==> config.mk <==
export PLATFORM = ihp-sg13g2
export DESIGN_NAME = uart_recv_flat
export DESIGN_NICKNAME = d
export VERILOG_FILES = /design/src/rtl/uart_pkg.sv /design/src/rtl/uart_recv_if.sv /design/src/rtl/uart_recv_sync_2ff.sv /design/src/rtl/uart_recv.sv /design/src/flat_wrapper.sv
export SDC_FILE = /design/constraint.sdc
export NUM_CORES = 1
export LEC_CHECK = 0
export BUFFER_PORTS_ARGS = -buffer_cell sg13g2_buf_2
export CAP_MARGIN = 20
export CORE_MARGIN = 20
export CORE_UTILIZATION = 28
export DETAILED_ROUTE_END_ITERATION = 8
export MAX_ROUTING_LAYER = Metal4
export SETUP_SLACK_MARGIN = 0.5
export SLEW_MARGIN = 20
export SYNTH_ARGS = -nofsm -noshare
export SYNTH_HDL_FRONTEND = slang
export SYNTH_SLANG_ARGS = --single-unit
export TNS_END_PERCENT = 30
==> constraint.sdc <==
create_clock -name clk -period 1.7 [get_ports clk]
set_input_delay 0.425 -clock clk [delete_from_list [all_inputs] [get_ports clk]]
set_output_delay 0.425 -clock clk [all_outputs]
set_load 0.03 [all_outputs]
==> src/rtl/uart_pkg.sv <==
// Shared UART constants, FSM state type and bit-timing helper.
// Both the receiver and the transmitter take their timing from here.
package uart_pkg;

    localparam int CLK_FREQ_DEF = 100_000_000;
    localparam int BAUDRATE_DEF = 9600;

    typedef enum logic [2:0] {
        IDLE,
        START,
        DATA,
        STOP,
        BREAK
    } state_t;

    // Clocks per bit. The transmitter's counter runs 0..CLK_FREQ/BAUDRATE
    // inclusive, so one bit lasts one clock longer than the plain ratio.
    function automatic int bit_cycles(input int clk_freq, input int baudrate);
        return clk_freq / baudrate + 1;
    endfunction

endpackage

==> src/rtl/uart_recv_if.sv <==
// Byte-side bundle of the UART receiver: received byte, valid/ack handshake
// and status flags. The receiver drives it through 'master'; the consumer
// uses 'slave'.
interface uart_recv_if;

    logic [7:0] rx_data;
    logic       rx_valid;
    logic       rx_ack;
    logic       frame_err;
    logic       overrun;
    logic       busy;

    modport master (
        output rx_data,
        output rx_valid,
        output frame_err,
        output overrun,
        output busy,
        input  rx_ack
    );

    modport slave (
        input  rx_data,
        input  rx_valid,
        input  frame_err,
        input  overrun,
        input  busy,
        output rx_ack
    );

endinterface

==> src/rtl/uart_recv_sync_2ff.sv <==
// One-bit two-flop synchronizer for an asynchronous input.
// RST_VAL sets both flops on reset so an idle line does not look like an edge.
module sync_2ff #(
    parameter logic RST_VAL = 1'b1
) (
    input  logic clk,
    input  logic rst,
    input  logic d,
    output logic q
);

    logic meta;

    // Two-stage shift into the clk domain.
    always_ff @(posedge clk or posedge rst) begin
        if (rst) begin
            meta <= RST_VAL;
            q    <= RST_VAL;
        end else begin
            meta <= d;
            q    <= meta;
        end
    end

endmodule

==> src/rtl/uart_recv.sv <==
// 8N1 UART receiver. Samples each bit at its centre, checks the first stop
// bit, and holds one received byte behind a valid/ack handshake with
// overrun and framing-error reporting.
module uart_recv
    import uart_pkg::*;
#(
    parameter int CLK_FREQ    = CLK_FREQ_DEF,
    parameter int BAUDRATE    = BAUDRATE_DEF,
    parameter int BIT_CYCLES  = bit_cycles(CLK_FREQ, BAUDRATE),
    parameter int HALF_CYCLES = BIT_CYCLES / 2
) (
    input  logic         clk,
    input  logic         rst,
    input  logic         rx,
    uart_recv_if.master  bus
);

    localparam logic [15:0] BIT_LAST  = 16'(BIT_CYCLES - 1);
    localparam logic [15:0] HALF_LAST = 16'(HALF_CYCLES - 1);

    logic rx_s;

    state_t      state, state_n;
    logic [15:0] cnt, cnt_n;
    logic [2:0]  idx, idx_n;
    logic [7:0]  shreg, shreg_n;
    logic        load;
    logic        ferr;

    logic [7:0]  rx_data;
    logic        rx_valid;
    logic        overrun;
    logic        frame_err;

    sync_2ff #(.RST_VAL(1'b1)) u_sync (
        .clk (clk),
        .rst (rst),
        .d   (rx),
        .q   (rx_s)
    );

    // FSM and datapath state registers.
    always_ff @(posedge clk or posedge rst) begin
        if (rst) begin
            state <= IDLE;
            cnt   <= '0;
            idx   <= '0;
            shreg <= '0;
        end else begin
            state <= state_n;
            cnt   <= cnt_n;
            idx   <= idx_n;
            shreg <= shreg_n;
        end
    end

    // Next-state logic: bit timing, centre sampling and frame checks.
    always_comb begin
        state_n = state;
        cnt_n   = cnt + 16'd1;
        idx_n   = idx;
        shreg_n = shreg;
        load    = 1'b0;
        ferr    = 1'b0;
        unique case (state)
            IDLE: begin
                cnt_n = '0;
                if (!rx_s) state_n = START;
            end
            START: begin
                // Half a bit in: a start bit that is gone by now was a glitch.
                if (cnt == HALF_LAST) begin
                    cnt_n = '0;
                    idx_n = '0;
                    state_n = rx_s ? IDLE : DATA;
                end
            end
            DATA: begin
                if (cnt == BIT_LAST) begin
                    cnt_n   = '0;
                    shreg_n = {rx_s, shreg[7:1]};
                    idx_n   = idx + 3'd1;
                    if (idx == 3'd7) state_n = STOP;
                end
            end
            STOP: begin
                // Leave mid stop bit so a frame with one stop bit can be
                // followed immediately by the next start bit.
                if (cnt == BIT_LAST) begin
                    cnt_n = '0;
                    if (rx_s) begin
                        load    = 1'b1;
                        state_n = IDLE;
                    end else begin
                        ferr    = 1'b1;
                        state_n = BREAK;
                    end
                end
            end
            BREAK: begin
                // A held-low line must not be taken as a stream of start bits.
                cnt_n = '0;
                if (rx_s) state_n = IDLE;
            end
            default: begin
                cnt_n   = '0;
                state_n = IDLE;
            end
        endcase
    end

    // Output byte register and handshake; a load in the same cycle as an
    // ack wins, and the ack then only consumes the previous byte.
    always_ff @(posedge clk or posedge rst) begin
        if (rst) begin
            rx_data   <= '0;
            rx_valid  <= 1'b0;
            overrun   <= 1'b0;
            frame_err <= 1'b0;
        end else begin
            frame_err <= ferr;
            if (load) begin
                rx_data  <= shreg;
                rx_valid <= 1'b1;
                if (rx_valid && !bus.rx_ack)
                    overrun <= 1'b1;
                else if (rx_valid && bus.rx_ack)
                    overrun <= 1'b0;
            end else if (bus.rx_ack && rx_valid) begin
                rx_valid <= 1'b0;
                overrun  <= 1'b0;
            end
        end
    end

    assign bus.rx_data   = rx_data;
    assign bus.rx_valid  = rx_valid;
    assign bus.overrun   = overrun;
    assign bus.frame_err = frame_err;
    assign bus.busy      = (state != IDLE);

endmodule

==> src/flat_wrapper.sv <==
// flat-port wrapper written by rule: the top's interface ports become plain ports
module uart_recv_flat import uart_pkg::*;
#(
    parameter int CLK_FREQ    = CLK_FREQ_DEF,
    parameter int BAUDRATE    = BAUDRATE_DEF,
    parameter int BIT_CYCLES  = bit_cycles(CLK_FREQ, BAUDRATE),
    parameter int HALF_CYCLES = BIT_CYCLES / 2
)
  (clk, rst, rx, bus_rx_data, bus_rx_valid, bus_frame_err, bus_overrun, bus_busy, bus_rx_ack);
  uart_recv_if bus_i ();
  input  logic clk;
  input  logic rst;
  input  logic rx;
  output wire logic [$bits(bus_i.rx_data)-1:0] bus_rx_data;
  output wire logic [$bits(bus_i.rx_valid)-1:0] bus_rx_valid;
  output wire logic [$bits(bus_i.frame_err)-1:0] bus_frame_err;
  output wire logic [$bits(bus_i.overrun)-1:0] bus_overrun;
  output wire logic [$bits(bus_i.busy)-1:0] bus_busy;
  input wire logic [$bits(bus_i.rx_ack)-1:0] bus_rx_ack;
  assign bus_rx_data = bus_i.rx_data;
  assign bus_rx_valid = bus_i.rx_valid;
  assign bus_frame_err = bus_i.frame_err;
  assign bus_overrun = bus_i.overrun;
  assign bus_busy = bus_i.busy;
  assign bus_i.rx_ack = bus_rx_ack;
  uart_recv #(.CLK_FREQ(CLK_FREQ), .BAUDRATE(BAUDRATE), .BIT_CYCLES(BIT_CYCLES), .HALF_CYCLES(HALF_CYCLES)) u_core (.clk(clk), .rst(rst), .rx(rx), .bus(bus_i));
endmodule
* Word-level counts from Yosys, hierarchy flattened
Cells that the tools add are included.
** Storage, ports and cells
- Logic and storage cells :: 62
- Output and inout port bits :: 12
- Flip-flop bits (word level) :: 43
- Input bits :: 4
** Operators by class
- Reduce and logical (&&, ||, !) cells :: 11
- Add/subtract/negate cells :: 2
- Muxes and demuxes :: 26
- Eq/ne operators :: 13
** Operator list (number)
- 2-to-1 mux 16 bit :: 2
- one-hot mux 16 bit (2 select lines) :: 1
- 2-to-1 mux 3 bit :: 9
- adder 16 x 1 -> 16 bit, second input constant :: 1
- equality test 16 x 13 -> 1 bit, second input constant :: 1
- equality test 16 x 14 -> 1 bit, second input constant :: 1
- one-hot mux 3 bit (5 select lines) :: 1
- 2-to-1 mux 1 bit :: 11
- inequality test 2 x 1 -> 1 bit, second input constant :: 4
- equality test 3 x 2 -> 1 bit, second input constant :: 2
- equality test 3 bit, second input constant :: 2
- one-hot mux 3 bit (2 select lines) :: 1
- AND reduction 6 bit :: 1
- inequality test 2 bit, second input constant :: 2
- nonzero test 2 bit :: 2
- adder 3 x 1 -> 3 bit, second input constant :: 1
- equality test 3 x 1 -> 1 bit, second input constant :: 1
- zero test 3 bit :: 1
- AND reduction 3 bit :: 1
- nonzero test 3 bit :: 1
- logical AND 1 bit :: 2
- 2-to-1 mux 2 bit :: 1
- AND reduction 2 bit :: 1
- OR reduction 2 bit :: 1
- zero test 1 bit :: 1

* Depth between registers and ports, before layout
Gate-level depths: netlist (run 1).
- Word-level depth :: 4
- Gate-level depth with buffers :: 6
- Mapped depth without buffers :: 5

* Cells and area by module
From an unflattened synthesis (run 1), not the netlist that was laid out.
** Unflattened totals
- Cells, all modules :: 175
- Area, all modules :: 3590.5 um2
** Modules (own cells, without submodules)
- uart_recv :: instances 1, area an instance 3470.8 um2, cells an instance 170, seq. area each 2008.5 um2
- sync_2ff :: instances 1, area an instance 119.8 um2, cells an instance 5, seq. area each 98.0 um2

* Least setup slack after synthesis (run 1)
Ideal clock, no wire load.
- Path kind :: register to register
- From :: register u_core.cnt[0]
- To :: register u_core.state[0]
- Required time :: 1581 ps
- Arrival time :: 947 ps
- Clock period less this slack :: 1066 ps
- Path slack :: 634 ps
- Setup time :: 119 ps
- Cell stages (with the launch flop) :: 6
- Path buffers :: 0
- Cell sequence :: dfrbpq_1 -> and3_2 -> nand4_1 -> o21ai_1 -> nand3_1 -> mux2_1
** On the way
- Cells in the longest elaborated chain, start to end :: 3
- Elaborated cells on any way between the ends :: 6
- Classes of those cells :: 5 x eq/ne; 1 x reduce/logical
** Ends and longest elaborated chain
- from (decl) :: RTL line uart_recv.sv:24 : logic [15:0] cnt, cnt_n;
- from (signal assigned) :: RTL line uart_recv.sv:51 : cnt <= cnt_n;
- equality test 16 x 14 -> 1 bit / equality test 16 x 13 -> 1 bit (equally long branches) :: RTL line uart_recv.sv:79, uart_recv.sv:89, uart_recv.sv:72
- inequality test 2 x 1 -> 1 bit (no line)
- AND reduction 6 bit (no line) *
- to (signal assigned) :: RTL line uart_recv.sv:50 : state <= state_n;
- to (decl) :: RTL line uart_recv.sv:23 : state_t state, state_n;
Mark *: on every way between the ends. The rest lies on a longest branch, timed or not.
A chain may end at the register's enable or synchronous reset.

* Final worst setup path (run 1)
- From :: register u_core.cnt[4]
- To :: register u_core.cnt[13]
** On the way
- Cells in the longest elaborated chain, start to end :: 3
- Elaborated cells on any way between the ends :: 6
- Classes of those cells :: 1 x add/sub; 2 x eq/ne; 3 x mux
** Ends and longest elaborated chain
- adder 16 x 1 -> 16 bit (tied with other cells) :: RTL line uart_recv.sv:60 : cnt_n = cnt + 16'd1;
- 2-to-1 mux 16 bit, on equally long branches :: RTL line uart_recv.sv:72, uart_recv.sv:79, uart_recv.sv:89
- one-hot mux 16 bit (2 select lines) * :: RTL line uart_recv.sv:65 : unique case (state)
- net u_core.cnt_n[13] :: RTL line uart_recv.sv:24
Mark *: on every way through the listed nets, which the timed path passes. The rest lies on a longest branch.

==> flow_metrics.env, run 1 <==
export IMPL_synth_common_cells="dfrbpq_1, nor2_1, mux2_1"
export IMPL_fin_nets=230
export IMPL_drive_above_1_share_pct=25.8
export IMPL_cp_depth=8
export IMPL_ant_nets=0
export IMPL_clockRootBuffer="buf_4"
export IMPL_dieArea_um2=23600
export IMPL_setup_worst_path_start="u_core.cnt[4]"
export IMPL_path_clk_slew_ns=0.05
export IMPL_portBuffers=15
export IMPL_routed_wl_um=5600
export IMPL_avgSynthCellArea_um2=20.0
export IMPL_ys_seq_elements=43
export IMPL_total_power_mw=2.24
export IMPL_gp_congestion=0.579
export IMPL_finalMaxSlewViolations=0
export IMPL_first_iter_violations=42
export IMPL_holdBufCountCts=0
export IMPL_cp_num_buf_inv=3
export IMPL_fanout_violations=0
export IMPL_syn_to_final_growth_pct=14.5
export IMPL_critPathMaxStageDelay_ns=0.20
export IMPL_drt_first_pass_iters=4
export IMPL_wl_per_cell_um=24.4
export IMPL_synth_cells=181
export IMPL_cts_tree="built"
export IMPL_drc=0
export IMPL_critPathLaunchType="flop"
export IMPL_grt_pass1_vias=1463
export IMPL_rows=29
export IMPL_fin_tns_setup_ns=0
export IMPL_cp_max_fo=4
export IMPL_grt_max_degree=9
export IMPL_cap_viol_max_count=0
export IMPL_crit_type="reg -> reg"
export IMPL_hold_start="u_core.u_sync.meta"
export IMPL_hold_slack_ns=0.197
export IMPL_r2r_start="u_core.cnt[4]"
export IMPL_syn_num_nets=185
export IMPL_htree_levels=3
export IMPL_whs_path_depth=0
export IMPL_crit_path_end_kind="flop"
export IMPL_crit_arrival_ns=1.31
export IMPL_clk_latency_ns=0.23
export IMPL_vdd_drop_max_uv=3490
export IMPL_critical_path_top_delay_family="simple AND/OR/NAND/NOR gates"
export IMPL_initial_core_util_pct=29.1
export IMPL_yosysSeqAreaShare_pct=58.3
export IMPL_synth_top_area_share_pct=58.3
export IMPL_vias=1398
export IMPL_worstMarginPinSlew_ns=0.240
export IMPL_p_leak_nw=535
export IMPL_rsz0062_at_grt="yes"
export IMPL_dp_hpwl_um=3960
export IMPL_yosys_warnings=1
export IMPL_grt_pass1_wl_um=8780
export IMPL_final_core_util_pct=33.3
export IMPL_worstPathRequired_ns=1.81
export IMPL_path_cells="buf_2 -> nand3_1 -> nor4_2 -> buf_1 -> buf_1 -> nand2_1 -> xor2_1 -> nor2_1"
export IMPL_die_y_um=154
export IMPL_n_tap_cell=0
export IMPL_min_path_type="reg -> reg"
export IMPL_numCtsBuffers=9
export IMPL_yosys_top_cells_area="dfrbpq_1, mux2_1, nor2_1, xor2_1, nand3_1"
export IMPL_finalInstanceArea_um2=4140
export IMPL_clock_sinks=43
export IMPL_hold_violations=0
export IMPL_gr_total_overflow=0
export IMPL_cp_slowest_cell="dfrbpq_2"
export IMPL_via_per_inst=6.10
export IMPL_cts_buffer_depth=2
export IMPL_yosysTopAreaCell="dfrbpq_1"
export IMPL_min_period_ns=1.20
export IMPL_fillCellCount=805
export IMPL_die_w_um=154
export IMPL_antenna_cells=0
export IMPL_finalSetupViolCount=0
export IMPL_fmax_ghz=0.834
export IMPL_cpMostUsedCell="buf_1"
export IMPL_synth_most_common_cell="dfrbpq_1"
export IMPL_grt_use_total_pct=4.66
export IMPL_max_slew_margin_rel_pct=90.4
export IMPL_finClkSkew_ns=0.00632
export IMPL_status="complete, no violations"
export IMPL_period_share_pct=70.5
export IMPL_pwr_density_cell_nw_per_um2=541
export IMPL_placed_area_um2=3790
export IMPL_ys_types=28
export IMPL_ios=16
export IMPL_r2r_cells=8
export IMPL_ys_flop_type="dfrbpq_1"
export IMPL_core_area_um2=12400
export IMPL_antenna_found_initial=0
export IMPL_synthesis_area_um2=3610
[stage by stage]
stage / worst slack (ns) / cells
2_1_floorplan: 0.634 / 181
3_3_place_gp: 0.409 / 202
3_5_place_dp: 0.368 / 202
4_1_cts: 0.476 / 218
5_1_grt: 0.426 / 229
6_report: 0.501 / 229
[cell type report]
cell class	count	area (um^2)	area share, %
inverter	5	29.0	0.701
sequential	43	2130	51.5
timing repair buffer	37	325	7.85
clock buffer	9	131	3.16
multi-input combinational	130	1500	36.2
clock inverter	5	27.2	0.658
[flip-flops by register name, indices dropped and copies added, names as in the netlist]
| register | flops |
|---|---|
| u_core.shreg | 8 |
| u_core.bus.overrun | 1 |
| u_core.cnt | 16 |
| u_core.idx | 3 |
| u_core.u_sync.q | 1 |
| u_core.bus.rx_data | 8 |
| u_core.u_sync.meta | 1 |
| u_core.bus.frame_err | 1 |
| u_core.bus.rx_valid | 1 |
| u_core.state | 3 |
[worst register-to-register path: stages, from the launching register on]
cell and delay [ns]:
dfrbpq_2 0.20, buf_2 0.08, nand3_1 0.16, nor4_2 0.19
buf_1 0.13, buf_1 0.08, nand2_1 0.08, xor2_1 0.13
nor2_1 0.06
[metal layers]
layer | global-route usage, % | wire length (um) | up-vias
Metal5 | - | 0 | -
Metal4 | 0 | 102 | 0
Metal3 | 5.82 | 2630 | 24
Metal2 | 7.81 | 2870 | 624
Metal1 | - | - | 750
[final timing paths]
kind / endpoint / slack [ns]
setup / recovery: u_core.cnt[13] / 0.50
hold / removal: u_core.u_sync.q / 0.20
setup reg to reg: u_core.cnt[13] / 0.50
hold reg to reg: u_core.u_sync.q / 0.20
max in group asynchronous: u_core.bus.rx_data[2] / 0.82
min in group asynchronous: u_core.cnt[14] / 0.47
[cells in the final DEF (no fill, tap or decap), types with 10 or more instances in the layout]
cell      count
dfrbpq_1     30
nor2_1       21
buf_2        18
buf_1        17
mux2_1       16
nand3_1      13
dfrbpq_2     13
nand2_1      11
xor2_1       10
buf_4        10
[timing repair]
item                                    4_1_cts  5_1_grt
pin swaps                                     3       10
setup buffers                                 2       11
endpoints found under the setup margin       21       33
resized for setup                             6       23
[kinds of logic after synthesis]
kind of cell	after synthesis	share of synthesized area (%)
mux	16	8.03
simple gates	85	22.2
xor+xnor	16	6.43
compound gates	13	3.61
flops	43	58.3
buf+inv	8	1.46
[power by group]
part	switching (mW)	internal, mW
Clock	0.232	0.203
Combinational	0.187	0.128
Sequential	0.0455	1.44
Note: power is estimated with default switching activity, not from simulation.
==> run 2: changes to the inputs <==
- ABC_AREA: unset -> 1
- clock period: 1.7 -> 1 ns (I/O delays scaled with it)
==> flow_metrics.env, run 2 <==
export IMPL_status="finished with violations"
export IMPL_violations="negative setup slack"
export IMPL_n_tap_cell=0
export IMPL_largestRegisters="u_core.cnt x16, u_core.bus.rx_data x8, u_core.shreg x8"
export IMPL_grt_max_degree=9
export IMPL_cap_viol_max_count=0
export IMPL_max_slew_margin_rel_pct=91.3
export IMPL_worstMarginPinSlew_ns=0.218
export IMPL_synth_comb_area_leader="simple AND/OR/NAND/NOR gates"
export IMPL_htree_levels=3
export IMPL_synth_simple_area_share_pct=24.3
export IMPL_switchingPower_mw=1.01
export IMPL_critPathMaxStageDelay_ns=0.23
export IMPL_synthesis_area_um2=3550
export IMPL_grt_pass1_wl_um=10600
export IMPL_fmax_ghz=0.721
export IMPL_synth_xor_area_share_pct=1.64
export IMPL_final_core_util_pct=39.4
export IMPL_rows=29
export IMPL_placed_area_um2=4210
export IMPL_cts_tree="built"
export IMPL_yosys_top_cells_area="dfrbpq_1, nor2_1, nand2_1, inv_1, a21oi_1"
export IMPL_portBuffers=15
export IMPL_reg2reg_setup_slack_ns=-0.39
export IMPL_antenna_cells=0
export IMPL_crit_path_end_kind="flop"
export IMPL_rsz0062_at_grt="yes"
export IMPL_synth_top_area_share_pct=59.4
export IMPL_synth_compound_area_share_pct=7.97
export IMPL_ant_nets=0
export IMPL_critPathLaunchType="flop"
export IMPL_finalSetupViolCount=39
export IMPL_vias=1764
export IMPL_syn_to_final_growth_pct=36.7
export IMPL_first_iter_violations=67
export IMPL_r2r_cells=9
export IMPL_ys_types=23
export IMPL_synth_cells=219
export IMPL_period_share_pct=139
export IMPL_holdBufCountCts=0
export IMPL_yosysTopAreaCell="dfrbpq_1"
export IMPL_largest_register="u_core.cnt"
export IMPL_finClkSkew_ns=0.00809
export IMPL_avgSynthCellArea_um2=16.2
export IMPL_largest_reg_flops=16
export IMPL_cpMostUsedCell="nor3_2"
export IMPL_hold_violations=0
export IMPL_via_per_inst=5.48
export IMPL_synth_most_common_cell="dfrbpq_1"
export IMPL_synth_mux_area_fraction_pct=0.511
export IMPL_ys_seq_elements=43
export IMPL_drive_above_1_share_pct=34.8
export IMPL_core_area_um2=12300
export IMPL_ios=16
export IMPL_setup_slack_ns=-0.388
export IMPL_numCtsBuffers=9
export IMPL_r2r_start="u_core.cnt[1]"
export IMPL_final_cell_mix="buf_1, inv_1, dfrbpq_1"
export IMPL_min_path_type="in -> reg"
export IMPL_dpl_cell_count=294
export IMPL_wl_per_cell_um=20.7
export IMPL_p_leak_nw=494
export IMPL_pwr_density_cell_nw_per_um2=876
export IMPL_clock_sinks=43
export IMPL_min_period_ns=1.39
export IMPL_p_int_mw=3.24
export IMPL_fin_nets=321
export IMPL_finalMaxSlewViolations=0
export IMPL_antenna_found_initial=0
export IMPL_die_y_um=153
export IMPL_swShare_pct=23.7
export IMPL_fanout_violations=0
export IMPL_grt_pass1_vias=1796
export IMPL_initial_core_util_pct=28.8
export IMPL_clockPowerShare_pct=18.4
export IMPL_finalInstanceArea_um2=4850
export IMPL_crit_path_end="u_core.cnt[15]"
export IMPL_cp_depth=9
export IMPL_grt_use_total_pct=5.55
export IMPL_hold_slack_ns=0.111
export IMPL_final_cells=322
export IMPL_reg2reg_to="u_core.cnt[15]"
export IMPL_routed_wl_um=6670
export IMPL_ys_flop_type="dfrbpq_1"
export IMPL_path_clk_slew_ns=0.05
export IMPL_syn_num_nets=223
export IMPL_p_seq_share_pct=59.3
export IMPL_dieArea_um2=23300
export IMPL_cp_slowest_cell="nor3_2"
export IMPL_critical_path_top_delay_family="simple AND/OR/NAND/NOR gates"
export IMPL_vdd_drop_max_uv=9490
export IMPL_cp_num_buf_inv=0
export IMPL_gp_congestion=0.569
export IMPL_place_ws_ns=-0.268
export IMPL_cts_buffer_depth=2
export IMPL_drc=0
export IMPL_cp_max_fo=5
export IMPL_clockRootBuffer="buf_4"
export IMPL_combPwrFrac_pct=22.3
export IMPL_die_w_um=153
export IMPL_gr_total_overflow=0
export IMPL_drt_first_pass_iters=4
export IMPL_crit_arrival_ns=1.51
export IMPL_crit_type="reg -> reg"
export IMPL_yosys_warnings=1
export IMPL_setup_worst_path_start="u_core.cnt[1]"
export IMPL_worstPathRequired_ns=1.13
export IMPL_clk_latency_ns=0.24
export IMPL_final_common_cell="buf_1"
export IMPL_synth_common_cells="dfrbpq_1, inv_1, nor2_1"
export IMPL_path_cells="nand2_2 -> nor3_2 -> nand4_1 -> nor3_2 -> nand3_1 -> nor3_2 -> nand2_2 -> nand2b_2 -> nor2b_2"
export IMPL_dp_hpwl_um=4520
export IMPL_yosysSeqAreaShare_pct=59.4
[run 2: cell types whose count changed after synthesis, sizes merged, moves of 4 or more]
cell    change
nand3b      -4
nand3       -6
nor2        +7
inv        +32
nand2      +19
nor3       +17
a21oi      +11
nor2b       -6
xor2        -9
o21ai      +10
mux2       -15
[run 2: power groups by stage]
stage	registers, mW	logic (mW)	clock network (mW)
6_report	2.52	0.948	0.780
4_1_cts	2.52	0.888	0.805
2_1_floorplan	2.55	0.433	0
3_3_place_gp	2.54	0.793	0
3_5_place_dp	2.55	0.802	0
5_1_grt	2.52	1.04	0.885
[run 2: through the flow]
step | power, mW | TNS, ns
2_1_floorplan | 2.98 | -4.85
4_1_cts | 4.21 | -5.80
6_report | 4.25 | -8.25
3_5_place_dp | 3.35 | -6.49
5_1_grt | 4.45 | -12.23
3_3_place_gp | 3.33 | -5.70
[run 2: final cells by class]
type	count	area, um^2
repair buffers	89	876
flip-flops and latches	43	2120
clock buffers	11	145
multi-input cells	137	1420
fillers	766	7460
inverters	37	252
clock inverters	5	27.2
[run 2: cells by family (layout without fill, tap and decap cells)]
logic type,count (synthesis),count (layout)
muxes,1,1
AOI/OAI and AO/OA,31,31
buffers and inverters,39,142
DFF,43,43
and+or+nand+nor,101,101
xor gates and xnor gates,4,4
[run 2: per-layer routing]
layer	vias up	share of wire [%]	wire length, um	global-route usage [%]
Metal5	-	0	0	-
Metal4	0	2.0	131	0
Metal3	28	39	2600	5.99
Metal1	945	-	-	-
Metal2	791	59	3940	10.5
[run 2: what timing repair did]
item,in CTS,in global routing
gates resized for setup,31,52
pin swaps,11,15
endpoints found under the setup margin,69,59
cloned,0,0
setup buffers,6,6
[run 2: how the worst min path moves through the flow]
| stage | start | depth (start not counted) | end |
|---|---|---|---|
| after global placement | u_core.u_sync.meta | 0 | u_core.u_sync.q |
| final | rx | 2 | u_core.u_sync.meta |
| after floorplan | u_core.u_sync.meta | 0 | u_core.u_sync.q |
| after CTS | rx | 2 | u_core.u_sync.meta |
| after detailed placement | u_core.u_sync.meta | 0 | u_core.u_sync.q |
| after global routing | rx | 2 | u_core.u_sync.meta |
==> run 3: changes to the inputs <==
- PLACE_DENSITY: unset -> 0.57
==> flow_metrics.env, run 3 (synthesized netlist as in run 2, its figures left out) <==
export IMPL_status="finished with violations"
export IMPL_violations="negative setup slack"
export IMPL_max_slew_margin_rel_pct=93.0
export IMPL_first_iter_violations=65
export IMPL_ant_nets=0
export IMPL_wl_per_cell_um=18.8
export IMPL_dp_hpwl_um=4430
export IMPL_finalInstanceArea_um2=4780
export IMPL_pwr_density_cell_nw_per_um2=901
export IMPL_critPathMaxStageDelay_ns=0.19
export IMPL_grt_pass1_vias=1793
export IMPL_gr_total_overflow=0
export IMPL_worstPathRequired_ns=1.12
export IMPL_finClkSkew_ns=0.00524
export IMPL_largestRegisters="u_core.cnt x16, u_core.bus.rx_data x8, u_core.shreg x8"
export IMPL_cap_viol_max_count=0
export IMPL_vias=1685
export IMPL_min_period_ns=1.25
export IMPL_via_per_inst=5.15
export IMPL_final_core_util_pct=38.8
export IMPL_core_area_um2=12300
export IMPL_final_cell_mix="buf_1, inv_1, dfrbpq_1"
export IMPL_min_path_type="in -> reg"
export IMPL_rsz0062_at_grt="yes"
export IMPL_largest_register="u_core.cnt"
export IMPL_grt_use_total_pct=5.23
export IMPL_routed_wl_um=6140
export IMPL_hold_violations=0
export IMPL_worstMarginPinSlew_ns=0.176
export IMPL_clock_sinks=43
export IMPL_portBuffers=15
export IMPL_placed_area_um2=4220
export IMPL_final_common_cell="buf_1"
export IMPL_htree_levels=3
export IMPL_cts_tree="built"
export IMPL_drc=0
export IMPL_fin_nets=326
export IMPL_fmax_ghz=0.801
export IMPL_final_cells=327
export IMPL_antenna_found_initial=0
export IMPL_cts_buffer_depth=2
export IMPL_p_seq_share_pct=58.5
export IMPL_n_tap_cell=0
export IMPL_clockPowerShare_pct=17.8
export IMPL_cpMostUsedCell="nor3_2"
export IMPL_dieArea_um2=23300
export IMPL_finalMaxSlewViolations=0
export IMPL_rows=29
export IMPL_crit_type="reg -> reg"
export IMPL_vdd_drop_max_uv=7440
export IMPL_clk_latency_ns=0.23
export IMPL_finalSetupViolCount=39
export IMPL_clockRootBuffer="buf_4"
export IMPL_holdBufCountCts=0
export IMPL_total_power_mw=4.31
export IMPL_p_int_mw=3.30
export IMPL_critPathLaunchType="flop"
export IMPL_switchingPower_mw=1.01
export IMPL_die_w_um=153
export IMPL_crit_arrival_ns=1.36
export IMPL_wl_metal2_um=3460
export IMPL_gp_congestion=0.586
export IMPL_dpl_cell_count=296
export IMPL_combPwrFrac_pct=23.7
export IMPL_numCtsBuffers=9
export IMPL_crit_path_end_kind="flop"
export IMPL_cp_slowest_cell="dfrbpq_2"
export IMPL_syn_to_final_growth_pct=34.8
export IMPL_grt_pass1_wl_um=10100
export IMPL_setup_slack_ns=-0.248
export IMPL_wl_metal4_um=88
export IMPL_grt_max_degree=9
export IMPL_drive_above_1_share_pct=26.6
export IMPL_ios=16
export IMPL_cp_max_fo=5
export IMPL_dr_wl_metal3_um=2590
export IMPL_swShare_pct=23.4
export IMPL_period_share_pct=125
export IMPL_path_clk_slew_ns=0.05
export IMPL_place_ws_ns=-0.297
export IMPL_drt_first_pass_iters=4
export IMPL_path_cells="nand2_2 -> nor3_2 -> nand4_1 -> nor3_2 -> nand3_1 -> nor3_2 -> nand2_2 -> nand2b_2 -> nor2b_2"
export IMPL_die_y_um=153
export IMPL_p_leak_nw=490
export IMPL_fanout_violations=0
export IMPL_initial_core_util_pct=28.8
export IMPL_antenna_cells=0
export IMPL_largest_reg_flops=16
-- run 3: repair_timing --
action	in CTS	in global routing
resized for setup	41	18
setup buffers	10	5
pin swaps	3	3
endpoints found under the setup margin	69	53
-- run 3: area by class of cell --
type,count,area [um^2]
Timing Repair Buffer,94,942
Inverter,37,227
Clock inverter,5,27.2
Clock buffer,11,145
Fill cell,803,7530
Sequential cell,43,2120
Multi-Input combinational cell,137,1320
-- run 3: worst paths after layout --
path	cells after the start	startpoint	slack (ns)	endpoint
min in group asynchronous	2	rst	0.24	u_core.idx[1]
worst max register to register	9	u_core.cnt[1]	-0.25	u_core.cnt[15]
worst min register to register	0	u_core.u_sync.meta	0.20	u_core.u_sync.q
max in group asynchronous	4	rst	0.52	u_core.shreg[0]
worst min-delay path	2	rx	0.12	u_core.u_sync.meta
worst max-delay path	9	u_core.cnt[1]	-0.25	u_core.cnt[15]
-- run 3: power groups by stage --
stage | clock network (mW) | logic [mW] | registers, mW
after floorplan | 0 | 0.433 | 2.55
after global placement | 0 | 0.818 | 2.55
after detailed placement | 0 | 0.829 | 2.55
after CTS | 0.788 | 0.993 | 2.52
after global routing | 0.854 | 1.13 | 2.53
final | 0.765 | 1.02 | 2.52
-- run 3: per-layer routing --
metal / part of all wire, % / up-vias / global-route usage, %
Metal1: - / 952 / -
Metal2: 56 / 720 / 9.47
Metal3: 42 / 13 / 5.91
Metal4: 1.4 / 0 / 0.0783
Metal5: 0 / - / -
-- run 3: per-stage QoR --
stage                     hold WS [ns]  TNS [ns]
after floorplan                  0.184     -4.85
after global placement           0.187     -6.44
after detailed placement         0.186     -7.15
after CTS                        0.111     -5.46
after global routing            0.0968     -9.86
final                            0.120     -6.50
-- run 3: worst max-delay path, delay by kind of cell, from the launching register on --
family           cells  cell delay (ns)
and+or+nand+nor      9             0.95
DFF                  1             0.19
